--- config.mk ---
export PLATFORM = asap7
export DESIGN_NAME = mem_arbiter_flat
export DESIGN_NICKNAME = d
export VERILOG_FILES = /design/src/rtl/mem_arbiter_if.sv /design/src/rtl/mem_arbiter.sv /design/src/flat_wrapper.sv
export SDC_FILE = /design/constraint.sdc
export NUM_CORES = 1
export LEC_CHECK = 0
export BUFFER_PORTS_ARGS = -buffer_cell BUFx2_ASAP7_75t_R
export CORE_MARGIN = 1
export CORE_UTILIZATION = 52
export CORNER = WC
export DETAILED_ROUTE_END_ITERATION = 16
export PLACE_DENSITY = 0.88
export RECOVER_POWER = 100
export SLEW_MARGIN = 5
export SYNTH_ARGS = -nofsm -noshare
export SYNTH_HDL_FRONTEND = slang
export SYNTH_SLANG_ARGS = --single-unit
export TNS_END_PERCENT = 30
--- constraint.sdc ---
# times in ps, capacitances in fF
create_clock -name clock -period 480 [get_ports clock]
set_input_delay 48 -clock clock [delete_from_list [all_inputs] [get_ports clock]]
set_output_delay 48 -clock clock [all_outputs]
set_load 0.5 [all_outputs]
--- src/rtl/mem_arbiter_if.sv ---
// Bus bundle between the memory arbiter, its two requesters (CPU, DMA/loader) and the memory.
// slave = arbiter side, master = requester/memory side.
interface mem_arbiter_if #(
    parameter int ADDR_W = 8,
    parameter int DATA_W = 24
);
    logic              cpu_req;
    logic              cpu_we;
    logic [ADDR_W-1:0] cpu_addr;
    logic [DATA_W-1:0] cpu_wdata;
    logic [DATA_W-1:0] cpu_rdata;
    logic              cpu_ack;

    logic              dma_req;
    logic              dma_we;
    logic [ADDR_W-1:0] dma_addr;
    logic [DATA_W-1:0] dma_wdata;
    logic [DATA_W-1:0] dma_rdata;
    logic              dma_ack;

    logic [ADDR_W-1:0] mem_addr;
    logic [DATA_W-1:0] mem_wdata;
    logic [DATA_W-1:0] mem_rdata;
    logic              mem_en;
    logic              mem_cs;

    logic              owner;
    logic              busy;

    modport slave (
        input  cpu_req, cpu_we, cpu_addr, cpu_wdata,
        output cpu_rdata, cpu_ack,
        input  dma_req, dma_we, dma_addr, dma_wdata,
        output dma_rdata, dma_ack,
        output mem_addr, mem_wdata, mem_en, mem_cs,
        input  mem_rdata,
        output owner, busy
    );

    modport master (
        output cpu_req, cpu_we, cpu_addr, cpu_wdata,
        input  cpu_rdata, cpu_ack,
        output dma_req, dma_we, dma_addr, dma_wdata,
        input  dma_rdata, dma_ack,
        input  mem_addr, mem_wdata, mem_en, mem_cs,
        output mem_rdata,
        input  owner, busy
    );
endinterface

--- src/rtl/mem_arbiter.sv ---
// Two-port (CPU / DMA) arbiter for a single memory port with a fixed MEM_LAT-cycle access window.
// Define MEM_ARB_ROUND_ROBIN_EN for round-robin arbitration; otherwise the CPU has fixed priority.
module mem_arbiter #(
    parameter int ADDR_W  = 8,
    parameter int DATA_W  = 24,
    parameter int MEM_LAT = 2
) (
    input  logic          clock,
    input  logic          reset_n,
    mem_arbiter_if.slave  bus
);
    localparam int CNT_W = 4;

    typedef enum logic [1:0] {IDLE, ACCESS, RELEASE} state_t;

    state_t                   state, state_nxt;
    logic [CNT_W-1:0]         cnt;
    logic                     grant, done, win_dma;
    logic                     sel_we;
    logic [ADDR_W-1:0]        sel_addr;
    logic [DATA_W-1:0]        sel_wdata;
    logic [1:0][DATA_W-1:0]   rdata;   // [0] = CPU, [1] = DMA
    logic [1:0]               ack;
    logic                     owner;
    logic                     mem_cs, mem_en;
    logic [ADDR_W-1:0]        mem_addr;
    logic [DATA_W-1:0]        mem_wdata;
`ifdef MEM_ARB_ROUND_ROBIN_EN
    logic                     last_dma;
`endif

    always_ff @(posedge clock or negedge reset_n) begin
        if (!reset_n) state <= IDLE;
        else          state <= state_nxt;
    end

    always_comb begin
        state_nxt = state;
        grant     = 1'b0;
        done      = 1'b0;
        win_dma   = 1'b0;
        case (state)
            IDLE: begin
                if (bus.cpu_req || bus.dma_req) begin
                    grant     = 1'b1;
                    state_nxt = ACCESS;
`ifdef MEM_ARB_ROUND_ROBIN_EN
                    // On a tie, the port not served last wins.
                    win_dma = bus.dma_req && (!bus.cpu_req || !last_dma);
`else
                    win_dma = !bus.cpu_req;
`endif
                end
            end
            ACCESS: begin
                if (cnt == '0) begin
                    done      = 1'b1;
                    state_nxt = RELEASE;
                end
            end
            RELEASE: state_nxt = IDLE;
            default: state_nxt = IDLE;
        endcase
    end

    assign sel_we    = win_dma ? bus.dma_we    : bus.cpu_we;
    assign sel_addr  = win_dma ? bus.dma_addr  : bus.cpu_addr;
    assign sel_wdata = win_dma ? bus.dma_wdata : bus.cpu_wdata;

    always_ff @(posedge clock or negedge reset_n) begin
        if (!reset_n) begin
            cnt       <= '0;
            rdata     <= '0;
            ack       <= '0;
            owner     <= 1'b0;
            mem_cs    <= 1'b0;
            mem_en    <= 1'b0;
            mem_addr  <= '0;
            mem_wdata <= '0;
`ifdef MEM_ARB_ROUND_ROBIN_EN
            last_dma  <= 1'b1;
`endif
        end else begin
            ack <= '0;
            if (grant) begin
                owner     <= win_dma;
                mem_cs    <= 1'b1;
                mem_en    <= sel_we;
                mem_addr  <= sel_addr;
                mem_wdata <= sel_wdata;
                cnt       <= CNT_W'(MEM_LAT - 1);
`ifdef MEM_ARB_ROUND_ROBIN_EN
                last_dma  <= win_dma;
`endif
            end else if (state == ACCESS) begin
                if (done) begin
                    // mem_en still holds the latched write flag here
                    if (!mem_en) rdata[owner] <= bus.mem_rdata;
                    ack[owner] <= 1'b1;
                    mem_cs     <= 1'b0;
                    mem_en     <= 1'b0;
                end else begin
                    cnt <= cnt - 1'b1;
                end
            end
        end
    end

    assign bus.cpu_rdata = rdata[0];
    assign bus.dma_rdata = rdata[1];
    assign bus.cpu_ack   = ack[0];
    assign bus.dma_ack   = ack[1];
    assign bus.owner     = owner;
    assign bus.busy      = (state != IDLE);
    assign bus.mem_cs    = mem_cs;
    assign bus.mem_en    = mem_en;
    assign bus.mem_addr  = mem_addr;
    assign bus.mem_wdata = mem_wdata;
endmodule

--- src/flat_wrapper.sv ---
// flat-port wrapper written by rule: the top's interface ports become plain ports
module mem_arbiter_flat 
#(
    parameter int ADDR_W  = 8,
    parameter int DATA_W  = 24,
    parameter int MEM_LAT = 2
)
  (clock, reset_n, bus_cpu_req, bus_cpu_we, bus_cpu_addr, bus_cpu_wdata, bus_cpu_rdata, bus_cpu_ack, bus_dma_req, bus_dma_we, bus_dma_addr, bus_dma_wdata, bus_dma_rdata, bus_dma_ack, bus_mem_addr, bus_mem_wdata, bus_mem_en, bus_mem_cs, bus_mem_rdata, bus_owner, bus_busy);
  mem_arbiter_if #(.ADDR_W(ADDR_W), .DATA_W(DATA_W)) bus_i ();
  input  logic clock;
  input  logic reset_n;
  input wire logic [$bits(bus_i.cpu_req)-1:0] bus_cpu_req;
  input wire logic [$bits(bus_i.cpu_we)-1:0] bus_cpu_we;
  input wire logic [$bits(bus_i.cpu_addr)-1:0] bus_cpu_addr;
  input wire logic [$bits(bus_i.cpu_wdata)-1:0] bus_cpu_wdata;
  output wire logic [$bits(bus_i.cpu_rdata)-1:0] bus_cpu_rdata;
  output wire logic [$bits(bus_i.cpu_ack)-1:0] bus_cpu_ack;
  input wire logic [$bits(bus_i.dma_req)-1:0] bus_dma_req;
  input wire logic [$bits(bus_i.dma_we)-1:0] bus_dma_we;
  input wire logic [$bits(bus_i.dma_addr)-1:0] bus_dma_addr;
  input wire logic [$bits(bus_i.dma_wdata)-1:0] bus_dma_wdata;
  output wire logic [$bits(bus_i.dma_rdata)-1:0] bus_dma_rdata;
  output wire logic [$bits(bus_i.dma_ack)-1:0] bus_dma_ack;
  output wire logic [$bits(bus_i.mem_addr)-1:0] bus_mem_addr;
  output wire logic [$bits(bus_i.mem_wdata)-1:0] bus_mem_wdata;
  output wire logic [$bits(bus_i.mem_en)-1:0] bus_mem_en;
  output wire logic [$bits(bus_i.mem_cs)-1:0] bus_mem_cs;
  input wire logic [$bits(bus_i.mem_rdata)-1:0] bus_mem_rdata;
  output wire logic [$bits(bus_i.owner)-1:0] bus_owner;
  output wire logic [$bits(bus_i.busy)-1:0] bus_busy;
  assign bus_i.cpu_req = bus_cpu_req;
  assign bus_i.cpu_we = bus_cpu_we;
  assign bus_i.cpu_addr = bus_cpu_addr;
  assign bus_i.cpu_wdata = bus_cpu_wdata;
  assign bus_cpu_rdata = bus_i.cpu_rdata;
  assign bus_cpu_ack = bus_i.cpu_ack;
  assign bus_i.dma_req = bus_dma_req;
  assign bus_i.dma_we = bus_dma_we;
  assign bus_i.dma_addr = bus_dma_addr;
  assign bus_i.dma_wdata = bus_dma_wdata;
  assign bus_dma_rdata = bus_i.dma_rdata;
  assign bus_dma_ack = bus_i.dma_ack;
  assign bus_mem_addr = bus_i.mem_addr;
  assign bus_mem_wdata = bus_i.mem_wdata;
  assign bus_mem_en = bus_i.mem_en;
  assign bus_mem_cs = bus_i.mem_cs;
  assign bus_i.mem_rdata = bus_mem_rdata;
  assign bus_owner = bus_i.owner;
  assign bus_busy = bus_i.busy;
  mem_arbiter #(.ADDR_W(ADDR_W), .DATA_W(DATA_W), .MEM_LAT(MEM_LAT)) u_core (.clock(clock), .reset_n(reset_n), .bus(bus_i));
endmodule
--- asap7_excerpts/config.mk ---
# Excerpt of asap7/config.mk
# The design's config.mk overrides what is set with ?=.
export DONT_USE_CELLS          = *x1p*_ASAP7* *xp*_ASAP7*
export DONT_USE_CELLS          += SDF* ICG*
export MIN_ROUTING_LAYER       ?= M2
export MIN_CLK_ROUTING_LAYER   ?= M4
export MAX_ROUTING_LAYER       ?= M7
--- asap7_excerpts/tech.lef ---
# Excerpt of asap7/lef/asap7_tech_1x_201209.lef
LAYER M1
  TYPE ROUTING ;
  DIRECTION VERTICAL ;
  PITCH 0.036 ;
  WIDTH 0.018 ;
END M1
LAYER M2
  TYPE ROUTING ;
  DIRECTION HORIZONTAL ;
  WIDTH 0.018 ;
  PITCH 0.045 0.036 ;
END M2
LAYER M3
  TYPE ROUTING ;
  DIRECTION VERTICAL ;
  PITCH 0.036 ;
  WIDTH 0.018 ;
END M3
LAYER M4
  TYPE ROUTING ;
  DIRECTION HORIZONTAL ;
  PITCH 0.048 ;
  WIDTH 0.024 ;
END M4
LAYER M5
  TYPE ROUTING ;
  DIRECTION VERTICAL ;
  PITCH 0.048 ;
  WIDTH 0.024 ;
END M5
LAYER M6
  TYPE ROUTING ;
  DIRECTION HORIZONTAL ;
  PITCH 0.064 ;
  WIDTH 0.032 ;
END M6
LAYER M7
  TYPE ROUTING ;
  DIRECTION VERTICAL ;
  PITCH 0.064 ;
  WIDTH 0.032 ;
  TYPE ROUTING ;
  DIRECTION VERTICAL ;
END M7
# Excerpt of asap7/lef/asap7sc7p5t_28_R_1x_220121a.lef
SITE asap7sc7p5t
  CLASS CORE ;
  SIZE 0.054 BY 0.270 ;
END asap7sc7p5t
--- asap7_excerpts/setRC.tcl ---
# Excerpt of asap7/setRC.tcl
# Resistance in kohm and capacitance in fF, per um of wire. Final timing uses extracted values instead.
set_layer_rc -layer M2 -resistance 4.62311E-02 -capacitance 1.84542E-01
set_layer_rc -layer M3 -resistance 3.63251E-02 -capacitance 1.53955E-01
set_layer_rc -layer M4 -resistance 2.03083E-02 -capacitance 1.89434E-01
set_layer_rc -layer M5 -resistance 1.93005E-02 -capacitance 1.71593E-01
set_layer_rc -layer M6 -resistance 1.18619E-02 -capacitance 1.76146E-01
set_layer_rc -layer M7 -resistance 1.25311E-02 -capacitance 1.47030E-01
set_wire_rc -signal -resistance 3.23151E-02 -capacitance 1.73323E-01
set_wire_rc -clock -resistance 5.13971E-02 -capacitance 1.44549E-01
--- asap7_excerpts/cells.lib ---
/* An excerpt, not the whole library; the values are those that the flow read. Cells: for some kinds
   of gate, the type with the most instances after synthesis of the first run. Some cells of the
   worst setup path after synthesis of the first run are included. Some of that path's arcs have
   their delay table, with only the index points near the path's slews and loads. Where several
   tables fit an arc's edges, the slowest sets its delay; tables that set no delay on this path are
   left out. All files have the units and conditions of the first. Everything else is left out. */
/* asap7/lib/NLDM/asap7sc7p5t_AO_RVT_SS_nldm_211120.lib.gz */
library (asap7sc7p5t_AO_RVT_SS_nldm_211120) {
  delay_model : table_lookup;
  capacitive_load_unit (1,ff);
  leakage_power_unit : "1pW";
  time_unit : "1ps";
  voltage_unit : "1V";
  nom_temperature : 100;
  nom_voltage : 0.63;
  operating_conditions (PVT_0P63V_100C) {
    process : 1;
    temperature : 100;
    voltage : 0.63;
  }
  lu_table_template (delay_template_7x7_x1) {
    variable_1 : input_net_transition;
    variable_2 : total_output_net_capacitance;
  }
  cell (AO21x2_ASAP7_75t_R) {
    area : 0.10206;
    leakage_power () {
      value : 2239.41;
    }
    pin (Y) {
      direction : output;
      function : "(A1 * A2) + (B)";
      timing () {
        related_pin : "B";
        timing_sense : positive_unate;
        timing_type : combinational;
        when : "(!A1 * A2)";
        cell_rise (delay_template_7x7_x1) {
          index_1 ("10, 20");
          index_2 ("1.44, 2.88, 5.76");
          values ( \
            "24.0494, 29.1886, 38.7344", \
            "27.6767, 32.8423, 42.4477" \
          );
        }
      }
    }
    pin (A1) {
      direction : input;
      capacitance : 0.514953;
    }
    pin (A2) {
      direction : input;
      capacitance : 0.529686;
    }
    pin (B) {
      direction : input;
      capacitance : 0.530288;
    }
  }
}
/* asap7/lib/NLDM/asap7sc7p5t_INVBUF_RVT_SS_nldm_220122.lib.gz */
library (asap7sc7p5t_INVBUF_RVT_SS_nldm_211120) {
  lu_table_template (delay_template_7x7_x1) {
    variable_1 : input_net_transition;
    variable_2 : total_output_net_capacitance;
  }
  cell (BUFx6f_ASAP7_75t_R) {
    area : 0.1458;
    pin (Y) {
      direction : output;
      function : "A";
      timing () {
        related_pin : "A";
        timing_sense : positive_unate;
        timing_type : combinational;
        cell_rise (delay_template_7x7_x1) {
          index_1 ("20, 40, 80");
          index_2 ("2.88, 5.76");
          values ( \
            "26.0903, 29.8465", \
            "32.6793, 36.4116", \
            "41.9632, 45.89" \
          );
        }
      }
    }
    pin (A) {
      direction : input;
      capacitance : 1.11924;
    }
  }
  cell (INVx1_ASAP7_75t_R) {
    area : 0.04374;
    leakage_power () {
      value : 707.158;
    }
    pin (Y) {
      direction : output;
      function : "!A";
    }
    pin (A) {
      direction : input;
      capacitance : 0.578766;
    }
  }
}
/* asap7/lib/NLDM/asap7sc7p5t_OA_RVT_SS_nldm_211120.lib.gz */
library (asap7sc7p5t_OA_RVT_SS_nldm_211120) {
  cell (OA211x2_ASAP7_75t_R) {
    area : 0.11664;
    leakage_power () {
      value : 2244.72;
    }
    pin (Y) {
      direction : output;
      function : "(A1 * B * C) + (A2 * B * C)";
    }
    pin (A1) {
      direction : input;
      capacitance : 0.452518;
    }
    pin (A2) {
      direction : input;
      capacitance : 0.481403;
    }
    pin (B) {
      direction : input;
      capacitance : 0.364942;
    }
    pin (C) {
      direction : input;
      capacitance : 0.375156;
    }
  }
}
/* asap7/lib/NLDM/asap7sc7p5t_SEQ_RVT_SS_nldm_220123.lib */
library (asap7sc7p5t_SEQ_RVT_SS_nldm_220123) {
  lu_table_template (delay_template_7x7) {
    variable_1 : input_net_transition;
    variable_2 : total_output_net_capacitance;
  }
  cell (DFFASRHQNx1_ASAP7_75t_R) {
    area : 0.37908;
    leakage_power () {
      value : 4004.39;
    }
    pin (QN) {
      direction : output;
      function : "IQN";
      timing () {
        related_pin : "CLK";
        timing_sense : non_unate;
        timing_type : rising_edge;
        cell_rise (delay_template_7x7) {
          index_1 ("5, 10");
          index_2 ("1.44, 2.88, 5.76, 11.52");
          values ( \
            "83.5419, 97.0244, 119.339, 158.132", \
            "85.3986, 98.8772, 121.191, 159.987" \
          );
        }
      }
    }
    pin (CLK) {
      direction : input;
      capacitance : 0.433982;
    }
    pin (D) {
      direction : input;
      capacitance : 0.527811;
    }
    pin (RESETN) {
      direction : input;
      capacitance : 0.704025;
    }
    pin (SETN) {
      direction : input;
      capacitance : 1.02641;
    }
    ff (IQN,IQNN) {
      clear : "!SETN";
      clocked_on : "CLK";
      next_state : "!D";
      preset : "!RESETN";
    }
  }
}
/* asap7/lib/NLDM/asap7sc7p5t_SIMPLE_RVT_SS_nldm_211120.lib.gz */
library (asap7sc7p5t_SIMPLE_RVT_SS_nldm_211120) {
  lu_table_template (delay_template_7x7_x1) {
    variable_1 : input_net_transition;
    variable_2 : total_output_net_capacitance;
  }
  cell (AND5x2_ASAP7_75t_R) {
    area : 0.2916;
    pin (Y) {
      direction : output;
      function : "(A * B * C * D * E)";
      timing () {
        related_pin : "E";
        timing_sense : positive_unate;
        timing_type : combinational;
        cell_rise (delay_template_7x7_x1) {
          index_1 ("40, 80, 160");
          index_2 ("5.76, 11.52");
          values ( \
            "81.2352, 101.884", \
            "87.4116, 108.187", \
            "96.2637, 117.314" \
          );
        }
      }
    }
    pin (A) {
      direction : input;
      capacitance : 0.930814;
    }
    pin (B) {
      direction : input;
      capacitance : 0.885103;
    }
    pin (C) {
      direction : input;
      capacitance : 0.912315;
    }
    pin (D) {
      direction : input;
      capacitance : 0.881985;
    }
    pin (E) {
      direction : input;
      capacitance : 0.86807;
    }
  }
  cell (NAND2x1_ASAP7_75t_R) {
    area : 0.08748;
    leakage_power () {
      value : 1019.9;
    }
    pin (Y) {
      direction : output;
      function : "(!A) + (!B)";
    }
    pin (A) {
      direction : input;
      capacitance : 0.924899;
    }
    pin (B) {
      direction : input;
      capacitance : 0.924444;
    }
  }
}
The excerpt's cells in the synthesized netlist of the first run

Instances and area:

| library cell     | count | area of all instances (µm²) |
|---|---|---|
| INVx1            | 126   | 5.511 |
| DFFASRHQNx1      | 91    | 34.496 |
| AO21x2           | 39    | 3.980 |
| NAND2x1          | 38    | 3.324 |
| OA211x2          | 33    | 3.849 |
| BUFx6f           | 4     | 0.583 |
| AND5x2           | 2     | 0.583 |
| other types (16) | 130   | 13.239 |
| all cells        | 463   | 65.566 |

Worst setup path after synthesis of the first run, arc by arc

No wires, ideal clock.

Path kind: reg-to-reg
Clock arrival at the launching flip-flop: 0.0 ps

Arc by arc:

| library cell | timing arc | edge in and out | slew at the input (ps) | fanout | load capacitance (fF) | arc delay (ps) |
|---|---|---|---|---|---|---|
| DFFASRHQNx1  | CLK to QN  | rise to rise    | 0.0                    | 5      | 3.03                  | 96.4 |
| AND4x2       | A to Y     | rise to rise    | 64.2                   | 5      | 3.34                  | 73.4 |
| AND5x2       | E to Y     | rise to rise    | 40.5                   | 7      | 6.37                  | 83.5 |
| BUFx6f       | A to Y     | rise to rise    | 60.1                   | 10     | 4.90                  | 40.0 |
| AND2x2       | B to Y     | rise to rise    | 19.6                   | 1      | 0.53                  | 29.1 |
| AO21x2       | B to Y     | rise to rise    | 12.4                   | 1      | 0.53                  | 21.7 |

Arrival time: 344.0 ps
Required time: 446.1 ps
Slack: 102.0 ps

==> results.py, run 1 <==
metrics = {
    "drt": {
        "wl_m4_um": 219,
        "drt_pre_antenna_iters": 3,
        "routed_via_density": 6.001,
        "drt.antenna.violating_nets": 0,
        "wl_m3_um": 717,
        "drc": 0,
        "drtIter0Drc": 76,
        "routedWlPerCell_um": 1.747,
        "vias": 5107,
        "wl_m2_um": 471,
        "routed_wl_um": 1487,
    },
    "sta": {
        "worst_pin_slew_ps": 371.3,
        "drv_slew": 57,
        "fin_crit_sh": 0.9265,
        "min_period_ps": 444.7,
        "clock_skew_ps": 6.643,
        "finalHoldViolCount": 0,
        "slew_headroom": -0.1603,
        "rsz0062_at_grt": "false",
        "fmax_mhz": 2249,
        "finalSetupTns_ps": 0,
        "setup_viol": 0,
    },
    "place": {
        "portBuffers": 179,
        "dp_hpwl_um": 1139,
        "placed_area_um2": 82.89,
        "finalWeightedCongestion": 0.5613,
    },
    "yosys": {
        "syn_inst": 463,
        "ys_types": 23,
        "ys_seq_area_frac": 0.5261,
        "netlist_area_um2": 65.57,
        "syn_avg_cell_area_um2": 0.1416,
        "postSynthRegisterBits": 91,
        "yosysWarnings": 1,
    },
    "die": {
        "pin_count": 180,
        "coreArea_um2": 123.7,
        "start_util": 0.5299,
        "dieHeight_um": 13.23,
        "die-area_um2": 175.0,
        "rows": 41,
        "dieWidth_um": 13.23,
    },
    "cells_and_area": {
        "fin_nets": 858,
        "utilization": 0.7033,
        "final_common_cell": "BUFx2",
        "stdcell_area_um2": 87.03,
        "multi_input_area_um2": 22.42,
        "fill_cells": 596,
        "layout_common_cells": "BUFx2 (219), INVx1 (126), DFFASRHQNx1 (91), TIEHIx1 (91), AO21x2 (39)",
        "synthToLayoutAreaGrowth_pct": 32.73,
        "final-seq-area_um2": 34.50,
        "layout-drive-gt1-share": 0.4551,
        "diodes": 0,
    },
    "power_and_ir_drop": {
        "power.leakage_nw": 822.0,
        "irDropWorstVdd_v": 0.007061,
        "power_density_mw_per_mm2": 9384,
    },
    "clocking": {
        "clkTransAtPathRegs_ps": 43,
        "cts_root_buffer": "BUFx4",
        "clk_path_buf_depth": 2,
        "h-tree-depth": 3,
        "cts_buffers": 9,
        "cts_tree": "built",
        "insertion_delay_ps": 94,
        "cts_sinks": 91,
        "ctsResizeCount": 0,
    },
    "global_route": {
        "grt_overflow": 0,
        "grt_pass1_vias": 4997,
        "track_usage": 0.1036,
        "grt_start_max_net_pins": 57,
        "grt_pass1_wl_um": 2371,
    },
    "status": {
        "violations": "max-slew violations",
        "status": "finished, violations left",
    },
    "critical_path": {
        "start_kind": "flop",
        "arrival_ps": 508,
        "path_class": "reg -> reg",
        "cp_max_fo": 36,
        "reg2reg_slack_ps": 35,
        "crit_path_end_kind": "flop",
        "required_ps": 543,
    },
    "flow_run": {
        "maxCapViolCount": 0,
    },
    "worst_hold_path": {
        "min_path_type": "in -> reg",
    },
}
-- synthesized netlist by cell type --
cell type,count,area share
AO21x2,39,0.061
OAI21x1,3,0.0053
AOI21x1,33,0.059
BUFx12f,5,0.020
OR2x4,1,0.0018
AND2x2,27,0.036
OA21x2,6,0.0093
OR4x2,1,0.0018
AND5x1,1,0.0018
OA211x2,33,0.059
DFFASRHQNx1,91,0.53
BUFx6f,4,0.0089
NOR2x1,23,0.031
INVx4,1,0.0013
AO21x1,8,0.011
TIEHIx1,1,0.00067
OR3x1,2,0.0027
NAND2x1,38,0.051
BUFx2,15,0.017
AND5x2,2,0.0089
AND4x2,1,0.0018
INVx1,126,0.084
AND3x1,2,0.0027
-- power by group --
part / total (W) / internal (W) / switching, W
clock network: 0.0000956 / 0.0000331 / 0.0000624
logic: 0.000378 / 0.000207 / 0.000171
registers: 0.000343 / 0.000289 / 0.0000541
total: 0.000817 / 0.000529 / 0.000287
-- state kept, by name (all words and copies together) (netlist names) --
name	count
u_core.cnt	4
u_core.bus.dma_rdata	24
u_core.bus.mem_cs	1
u_core.ack	2
u_core.bus.owner	1
u_core.bus.mem_addr	8
u_core.state	2
u_core.bus.cpu_rdata	24
u_core.bus.mem_en	1
u_core.bus.mem_wdata	24
-- path summary, 6_finish.rpt --
check                                                       end  cells after the start                                 start
min reg2reg                u_core.bus.mem_wdata[17]$_DFFE_PN0P_                      1  u_core.bus.mem_wdata[17]$_DFFE_PN0P_
min                                u_core.bus.owner$_DFFE_PN0P_                      3                           bus_cpu_req
max in group asynchronous  u_core.bus.mem_wdata[17]$_DFFE_PN0P_                      3                               reset_n
max reg2reg                u_core.bus.mem_wdata[11]$_DFFE_PN0P_                      5           u_core.state[1]$_DFFE_PN0P_
min in group asynchronous  u_core.bus.cpu_rdata[14]$_DFFE_PN0P_                      2                               reset_n
max                        u_core.bus.mem_wdata[11]$_DFFE_PN0P_                      5           u_core.state[1]$_DFFE_PN0P_
-- logic make-up (layout without fill, tap and decap cells) --
family                 count (synthesis)  in the layout  synth area share
buffers and inverters                151            367            0.1310
other                                  1             91         0.0006671
AND/OR/NAND/NOR                       98             98            0.1388
flip-flops                            91             91            0.5261
AO/OA/AOI/OAI                        122            122            0.2035
-- what timing repair did --
action,in CTS,in global routing
setup buffers,0,0
hold endpoints to repair,80,9
hold buffers,27,10
-- cell type report --
cell class | instances | share of cell area
Multi-Input combinational cell | 220 | 0.2577
Sequential cell | 91 | 0.3964
Timing Repair Buffer | 224 | 0.1908
Inverter | 127 | 0.06400
Tie cell | 91 | 0.04574
Tap cell | 82 | 0.02748
Clock buffer | 9 | 0.01055
Clock inverter | 7 | 0.007371
-- per-stage QoR --
step | hold slack [ps] | total power [W] | setup slack [ps] | instances
4_1_cts | 0.4468 | 0.0008176 | 50.94 | 841
5_1_grt | 0.2328 | 0.0008505 | 18.11 | 851
2_1_floorplan | 19.75 | 0.0006043 | 102.0 | 553
3_5_place_dp | 83.80 | 0.0007218 | 60.40 | 798
6_report | 2.535 | 0.0008167 | 35.30 | 851
3_3_place_gp | 83.73 | 0.0007114 | 68.40 | 798
-- critical path, stage by stage, from the launching register on --
cell and delay, ps:
DFFASRHQNx1 131, AND2x2 61, OA21x2 78, OA211x2 87, BUFx2 33, AOI21x1 17
-- routing by layer --
metal | GRT usage | share of wire
M2 | 0.2177 | 0.32
M7 | 0 | 0
M6 | 0 | 0
M4 | 0.04902 | 0.15
M5 | 0.04242 | 0.053
M3 | 0.2052 | 0.48
Note: power is estimated with default switching activity, not from simulation.
==> inputs of run 2 (changes only) <==
CORE_UTILIZATION = 40   (was 52)
PLACE_DENSITY = 0.72   (was 0.88)
==> results.py, run 2 (synthesized netlist as in run 1, its figures left out) <==
metrics = {
    "place": {
        "dp_hpwl_um": 1105,
        "finalWeightedCongestion": 0.5904,
        "portBuffers": 179,
    },
    "cells_and_area": {
        "fill_cells": 801,
        "diodes": 0,
        "final_common_cell": "BUFx2",
        "utilization": 0.5565,
        "fin_nets": 893,
        "layout-drive-gt1-share": 0.4789,
        "layout_common_cells": "BUFx2 (255), INVx1 (126), DFFASRHQNx1 (91), TIEHIx1 (91), AO21x2 (39)",
        "synthToLayoutAreaGrowth_pct": 37.27,
    },
    "critical_path": {
        "cp_max_fo": 25,
        "cp_cell_sequence": "AND4x2 -> AND5x2 -> OR2x4 -> OA21x2",
        "arrival_ps": 518,
        "slowest_delay_ps": 123,
        "critPathTopFamily": "simple AND/OR/NAND/NOR gates",
        "path_class": "reg -> reg",
        "critPathBufInv": 0,
        "start_kind": "flop",
        "cpMaxStageDelayCell": "AND5x2",
        "required_ps": 550,
        "crit_path_end_kind": "flop",
    },
    "power_and_ir_drop": {
        "irDropWorstVdd_v": 0.002819,
        "power.leakage_nw": 852.7,
        "power_density_mw_per_mm2": 9184,
    },
    "die": {
        "start_util": 0.4054,
        "die-area_um2": 219.1,
        "pin_count": 180,
        "coreArea_um2": 161.7,
        "dieWidth_um": 14.80,
        "rows": 47,
        "dieHeight_um": 14.80,
    },
    "status": {
        "violations": "max-slew violations",
        "status": "finished, violations left",
    },
    "sta": {
        "rsz0062_at_grt": "false",
        "min_period_ps": 448.6,
        "fin_crit_sh": 0.9347,
        "worst_pin_slew_ps": 384.0,
        "finalSetupTns_ps": 0,
        "slew_headroom": -0.1999,
        "setup_viol": 0,
        "fmax_mhz": 2229,
        "finalHoldViolCount": 0,
        "clock_skew_ps": 6.246,
        "drv_slew": 57,
    },
    "global_route": {
        "grt_pass1_wl_um": 2340,
        "grt_start_max_net_pins": 57,
        "grt_pass1_vias": 4959,
        "grt_overflow": 0,
        "track_usage": 0.08421,
    },
    "clocking": {
        "cts_root_buffer": "BUFx4",
        "clk_path_buf_depth": 2,
        "cts_tree": "built",
        "insertion_delay_ps": 95,
        "cts_buffers": 9,
        "clkTransAtPathRegs_ps": 42,
        "h-tree-depth": 3,
        "cts_sinks": 91,
    },
    "drt": {
        "drtIter0Drc": 94,
        "routed_via_density": 5.727,
        "routed_wl_um": 1488,
        "drt_pre_antenna_iters": 4,
        "vias": 5143,
        "routedWlPerCell_um": 1.657,
        "drc": 0,
        "drt.antenna.violating_nets": 0,
    },
    "worst_hold_path": {
        "min_path_type": "in -> reg",
    },
    "flow_run": {
        "maxCapViolCount": 0,
    },
}
==> run 2: cell types whose count changed in the layout (fill, tap and decap cells not counted), sizes merged <==
cell,before,now
BUF,233,269
CKINVDC,0,1
INV,134,132
==> run 2: what timing repair did <==
action                    4_1_cts  5_1_grt
hold endpoints to repair       95       26
hold buffers                   43       31
resized for setup               0        0
setup buffers                   0        0
==> run 2: power by group <==
part	switching, W	internal [W]	leakage, nW
Sequential	0.0000506	0.000289	215
Clock	0.0000620	0.0000382	27.9
Combinational	0.000174	0.000212	610
Total	0.000286	0.000539	853
==> run 2: layer usage <==
| metal | wire, µm | share of wire | global-route usage | vias to the layer above |
|---|---|---|---|---|
| M4 | 239 | 0.16 | 0.04762 | 84 |
| M2 | 510 | 0.34 | 0.1850 | 2687 |
| M1 | - | - | - | 1993 |
| M7 | 0 | 0 | 0 | - |
| M6 | 0 | 0 | 0 | 0 |
| M5 | 73 | 0.049 | 0.03286 | 0 |
| M3 | 665 | 0.45 | 0.1523 | 379 |
==> run 2: final timing paths <==
path                                                 startpoint                                   end  slack [ps]  depth (start not counted)
setup / recovery                      u_core.cnt[0]$_DFFE_PN0P_   u_core.bus.cpu_rdata[5]$_DFFE_PN0P_          31                          4
hold / removal                                 bus_dma_wdata[6]   u_core.bus.mem_wdata[6]$_DFFE_PN0P_           4                          4
setup reg to reg                      u_core.cnt[0]$_DFFE_PN0P_   u_core.bus.cpu_rdata[5]$_DFFE_PN0P_          31                          4
hold reg to reg            u_core.bus.mem_wdata[21]$_DFFE_PN0P_  u_core.bus.mem_wdata[21]$_DFFE_PN0P_          82                          1
max in group asynchronous                               reset_n   u_core.bus.dma_rdata[0]$_DFFE_PN0P_         141                          4
min in group asynchronous                               reset_n  u_core.bus.dma_rdata[16]$_DFFE_PN0P_          65                          3
==> run 2: metrics by stage <==
stage | setup WS, ps | cells | area [µm²] | total power [W] | hold WS (ps)
6_report | 31.36 | 898 | 90.00 | 0.0008266 | 4.281
5_1_grt | 15.93 | 898 | 90.00 | 0.0008656 | -0.4502
4_1_cts | 29.02 | 867 | 88.05 | 0.0008273 | 0.06402
3_5_place_dp | 33.79 | 808 | 83.02 | 0.0007217 | 84.01
3_3_place_gp | 44.79 | 808 | 83.02 | 0.0007144 | 83.98
2_1_floorplan | 102.0 | 553 | 69.50 | 0.0006043 | 19.75
==> run 2: final cells by class <==
type,instances,area [µm²],share of cell area
clock buffers,10,1.094,0.01215
clock inverters,6,0.8019,0.008910
inverters,127,5.599,0.06221
multi-input cells,220,22.26,0.2474
flip-flops and latches,91,34.50,0.3833
well taps,94,2.741,0.03046
tie cells,91,3.980,0.04422
repair buffers,259,19.03,0.2114
==> run 2: worst min-delay path: stages <==
cell and delay [ps]:
BUFx2 23, INVx1 9, OA211x2 36, AOI21x1 12
==> inputs of run 3 (changes only) <==
==> constraint.sdc (replaced) <==
# times in ps, capacitances in fF
create_clock -name clock -period 480 [get_ports clock]
set_input_delay 96 -clock clock [delete_from_list [all_inputs] [get_ports clock]]
set_output_delay 96 -clock clock [all_outputs]
set_load 0.5 [all_outputs]
==> results.py, run 3 (synthesized netlist as in run 1, its figures left out) <==
metrics = {
    "status": {
        "status": "finished, violations left",
        "violations": "max-slew violations",
    },
    "worst_hold_path": {
        "min_path_type": "in -> reg",
        "min_to": "u_core.bus.dma_rdata[23]$_DFFE_PN0P_",
        "whs_path_depth": 2,
        "holdCritStartpoint": "bus_mem_rdata[23]",
    },
    "sta": {
        "hold_ws_ps": 29.43,
        "finalSetupTns_ps": 0,
        "setup_viol": 0,
        "finalHoldViolCount": 0,
        "slew_headroom": -0.02839,
        "rsz0062_at_grt": "false",
        "clock_skew_ps": 7.898,
        "worst_pin_slew_ps": 329.1,
        "fin_crit_sh": 0.9542,
        "min_period_ps": 458.0,
        "drv_slew": 49,
        "fmax_mhz": 2183,
    },
    "drt": {
        "drc": 0,
        "wl_m2_um": 490,
        "routed_wl_um": 1355,
        "wl_m3_um": 559,
        "drtIter0Drc": 106,
        "vias": 4756,
        "routedWlPerCell_um": 1.640,
        "drt_pre_antenna_iters": 3,
        "wl_m4_um": 231,
        "drt.antenna.violating_nets": 0,
        "routed_via_density": 5.758,
    },
    "critical_path": {
        "reg2reg_from": "u_core.cnt[0]$_DFFE_PN0P_",
        "cp_max_fo": 20,
        "ff2ff_path_depth": 4,
        "reg2reg_to": "u_core.bus.dma_rdata[18]$_DFFE_PN0P_",
        "slowest_delay_ps": 114,
        "path_class": "reg -> reg",
        "cpMaxStageDelayCell": "DFFASRHQNx1",
        "start_kind": "flop",
        "arrival_ps": 524,
        "required_ps": 546,
        "cp_cell_sequence": "AND4x1 -> AND5x2 -> BUFx3 -> AO21x2",
        "reg2reg_slack_ps": 22,
        "crit_path_end_kind": "flop",
    },
    "global_route": {
        "grt_overflow": 0,
        "grt_start_max_net_pins": 49,
        "grt_pass1_vias": 4630,
        "grt_pass1_wl_um": 2179,
        "track_usage": 0.07853,
    },
    "cells_and_area": {
        "synthToLayoutAreaGrowth_pct": 29.22,
        "diodes": 0,
        "layout-drive-gt1-share": 0.4276,
        "layout_common_cells": "BUFx2 (182), INVx1 (126), DFFASRHQNx1 (91), TIEHIx1 (91), AO21x2 (39)",
        "fin_nets": 822,
        "final_common_cell": "BUFx2",
    },
    "power_and_ir_drop": {
        "seq_power_share": 0.420,
        "clkPwrFrac": 0.120,
        "power.leakage_nw": 781.7,
        "internal-power_w": 0.0005319,
        "power_density_mw_per_mm2": 9562,
        "p_sw_w": 0.0002774,
        "irDropWorstVdd_v": 0.002311,
        "switching_share": 0.3425,
        "power_frac_comb": 0.460,
        "power_w": 0.0008102,
    },
    "clocking": {
        "ctsResizeCount": 0,
        "insertion_delay_ps": 96,
        "cts_tree": "built",
        "cts_sinks": 91,
        "cts_root_buffer": "BUFx4",
        "cts_buffers": 9,
        "clk_path_buf_depth": 2,
        "cts_setup_buffers": 0,
        "cts_hold_buffers": 0,
        "clkTransAtPathRegs_ps": 43,
        "h-tree-depth": 3,
    },
    "die": {
        "dieHeight_um": 14.80,
        "coreArea_um2": 161.7,
        "pin_count": 180,
        "dieWidth_um": 14.80,
        "start_util": 0.4054,
        "rows": 47,
        "die-area_um2": 219.1,
    },
    "place": {
        "portBuffers": 179,
        "dp_hpwl_um": 1094,
        "finalWeightedCongestion": 0.5872,
    },
    "flow_run": {
        "maxCapViolCount": 0,
    },
}
## run 3: cell count changes in the layout (fill, tap and decap cells not counted), sizes merged
cell     previous run  this run
BUF               269       198
CKINVDC             1         0
## run 3: layer usage
layer	vias up	part of all wire	track usage
M2	2477	0.36	0.1784
M5	0	0.055	0.03440
M4	83	0.17	0.04891
M1	1850	-	-
M7	-	0	0
M3	346	0.41	0.1312
M6	0	0	0
## run 3: worst max path at each step
| stage | startpoint | to | slack (ps) | cells after the start |
|---|---|---|---|---|
| 2_1_floorplan | u_core.cnt[0]$_DFFE_PN0P_ | u_core.bus.cpu_rdata[2]$_DFFE_PN0P_ | 102 | 5 |
| 5_1_grt | u_core.cnt[0]$_DFFE_PN0P_ | u_core.bus.dma_rdata[18]$_DFFE_PN0P_ | 10 | 4 |
| 6_report | u_core.cnt[0]$_DFFE_PN0P_ | u_core.bus.dma_rdata[18]$_DFFE_PN0P_ | 22 | 4 |
| 4_1_cts | u_core.cnt[0]$_DFFE_PN0P_ | u_core.bus.cpu_rdata[5]$_DFFE_PN0P_ | 37 | 4 |
| 3_3_place_gp | u_core.cnt[0]$_DFFE_PN0P_ | u_core.bus.cpu_rdata[5]$_DFFE_PN0P_ | 45 | 4 |
| 3_5_place_dp | u_core.cnt[0]$_DFFE_PN0P_ | u_core.bus.cpu_rdata[5]$_DFFE_PN0P_ | 40 | 4 |
## run 3: worst max-delay path, delay by kind of cell, from the launching register on
family | cells | cell delay, ps
flops | 1 | 114
simple gates | 2 | 181
compound gates | 1 | 50
buf+inv | 1 | 80
## run 3: through the flow
step	area (µm²)	setup WS [ps]	instances	utilization
5_1_grt	84.72	10.07	826	0.5239
4_1_cts	84.94	37.36	826	0.5252
6_report	84.72	22.00	826	0.5239
3_5_place_dp	83.37	39.85	811	0.5155
2_1_floorplan	69.50	102.0	553	-
3_3_place_gp	83.37	45.10	811	0.5155
## run 3: cell type report
cell class / count / area, µm²
tie cells: 91 / 3.980
inverters: 127 / 5.599
flip-flops and latches: 91 / 34.50
repair buffers: 188 / 13.91
clock buffers: 10 / 1.123
well taps: 94 / 2.741
fillers: 842 / 77.00
multi-input cells: 220 / 22.42
clock inverters: 5 / 0.4520
## run 3: power groups by stage
stage | clock (W) | sequential [W] | combinational (W)
floorplan | 0 | 0.000339 | 0.000265
global placement | 0 | 0.000345 | 0.000374
detailed placement | 0 | 0.000345 | 0.000379
CTS | 0.0000987 | 0.000341 | 0.000380
global route | 0.000104 | 0.000346 | 0.000399
finish | 0.0000968 | 0.000340 | 0.000373
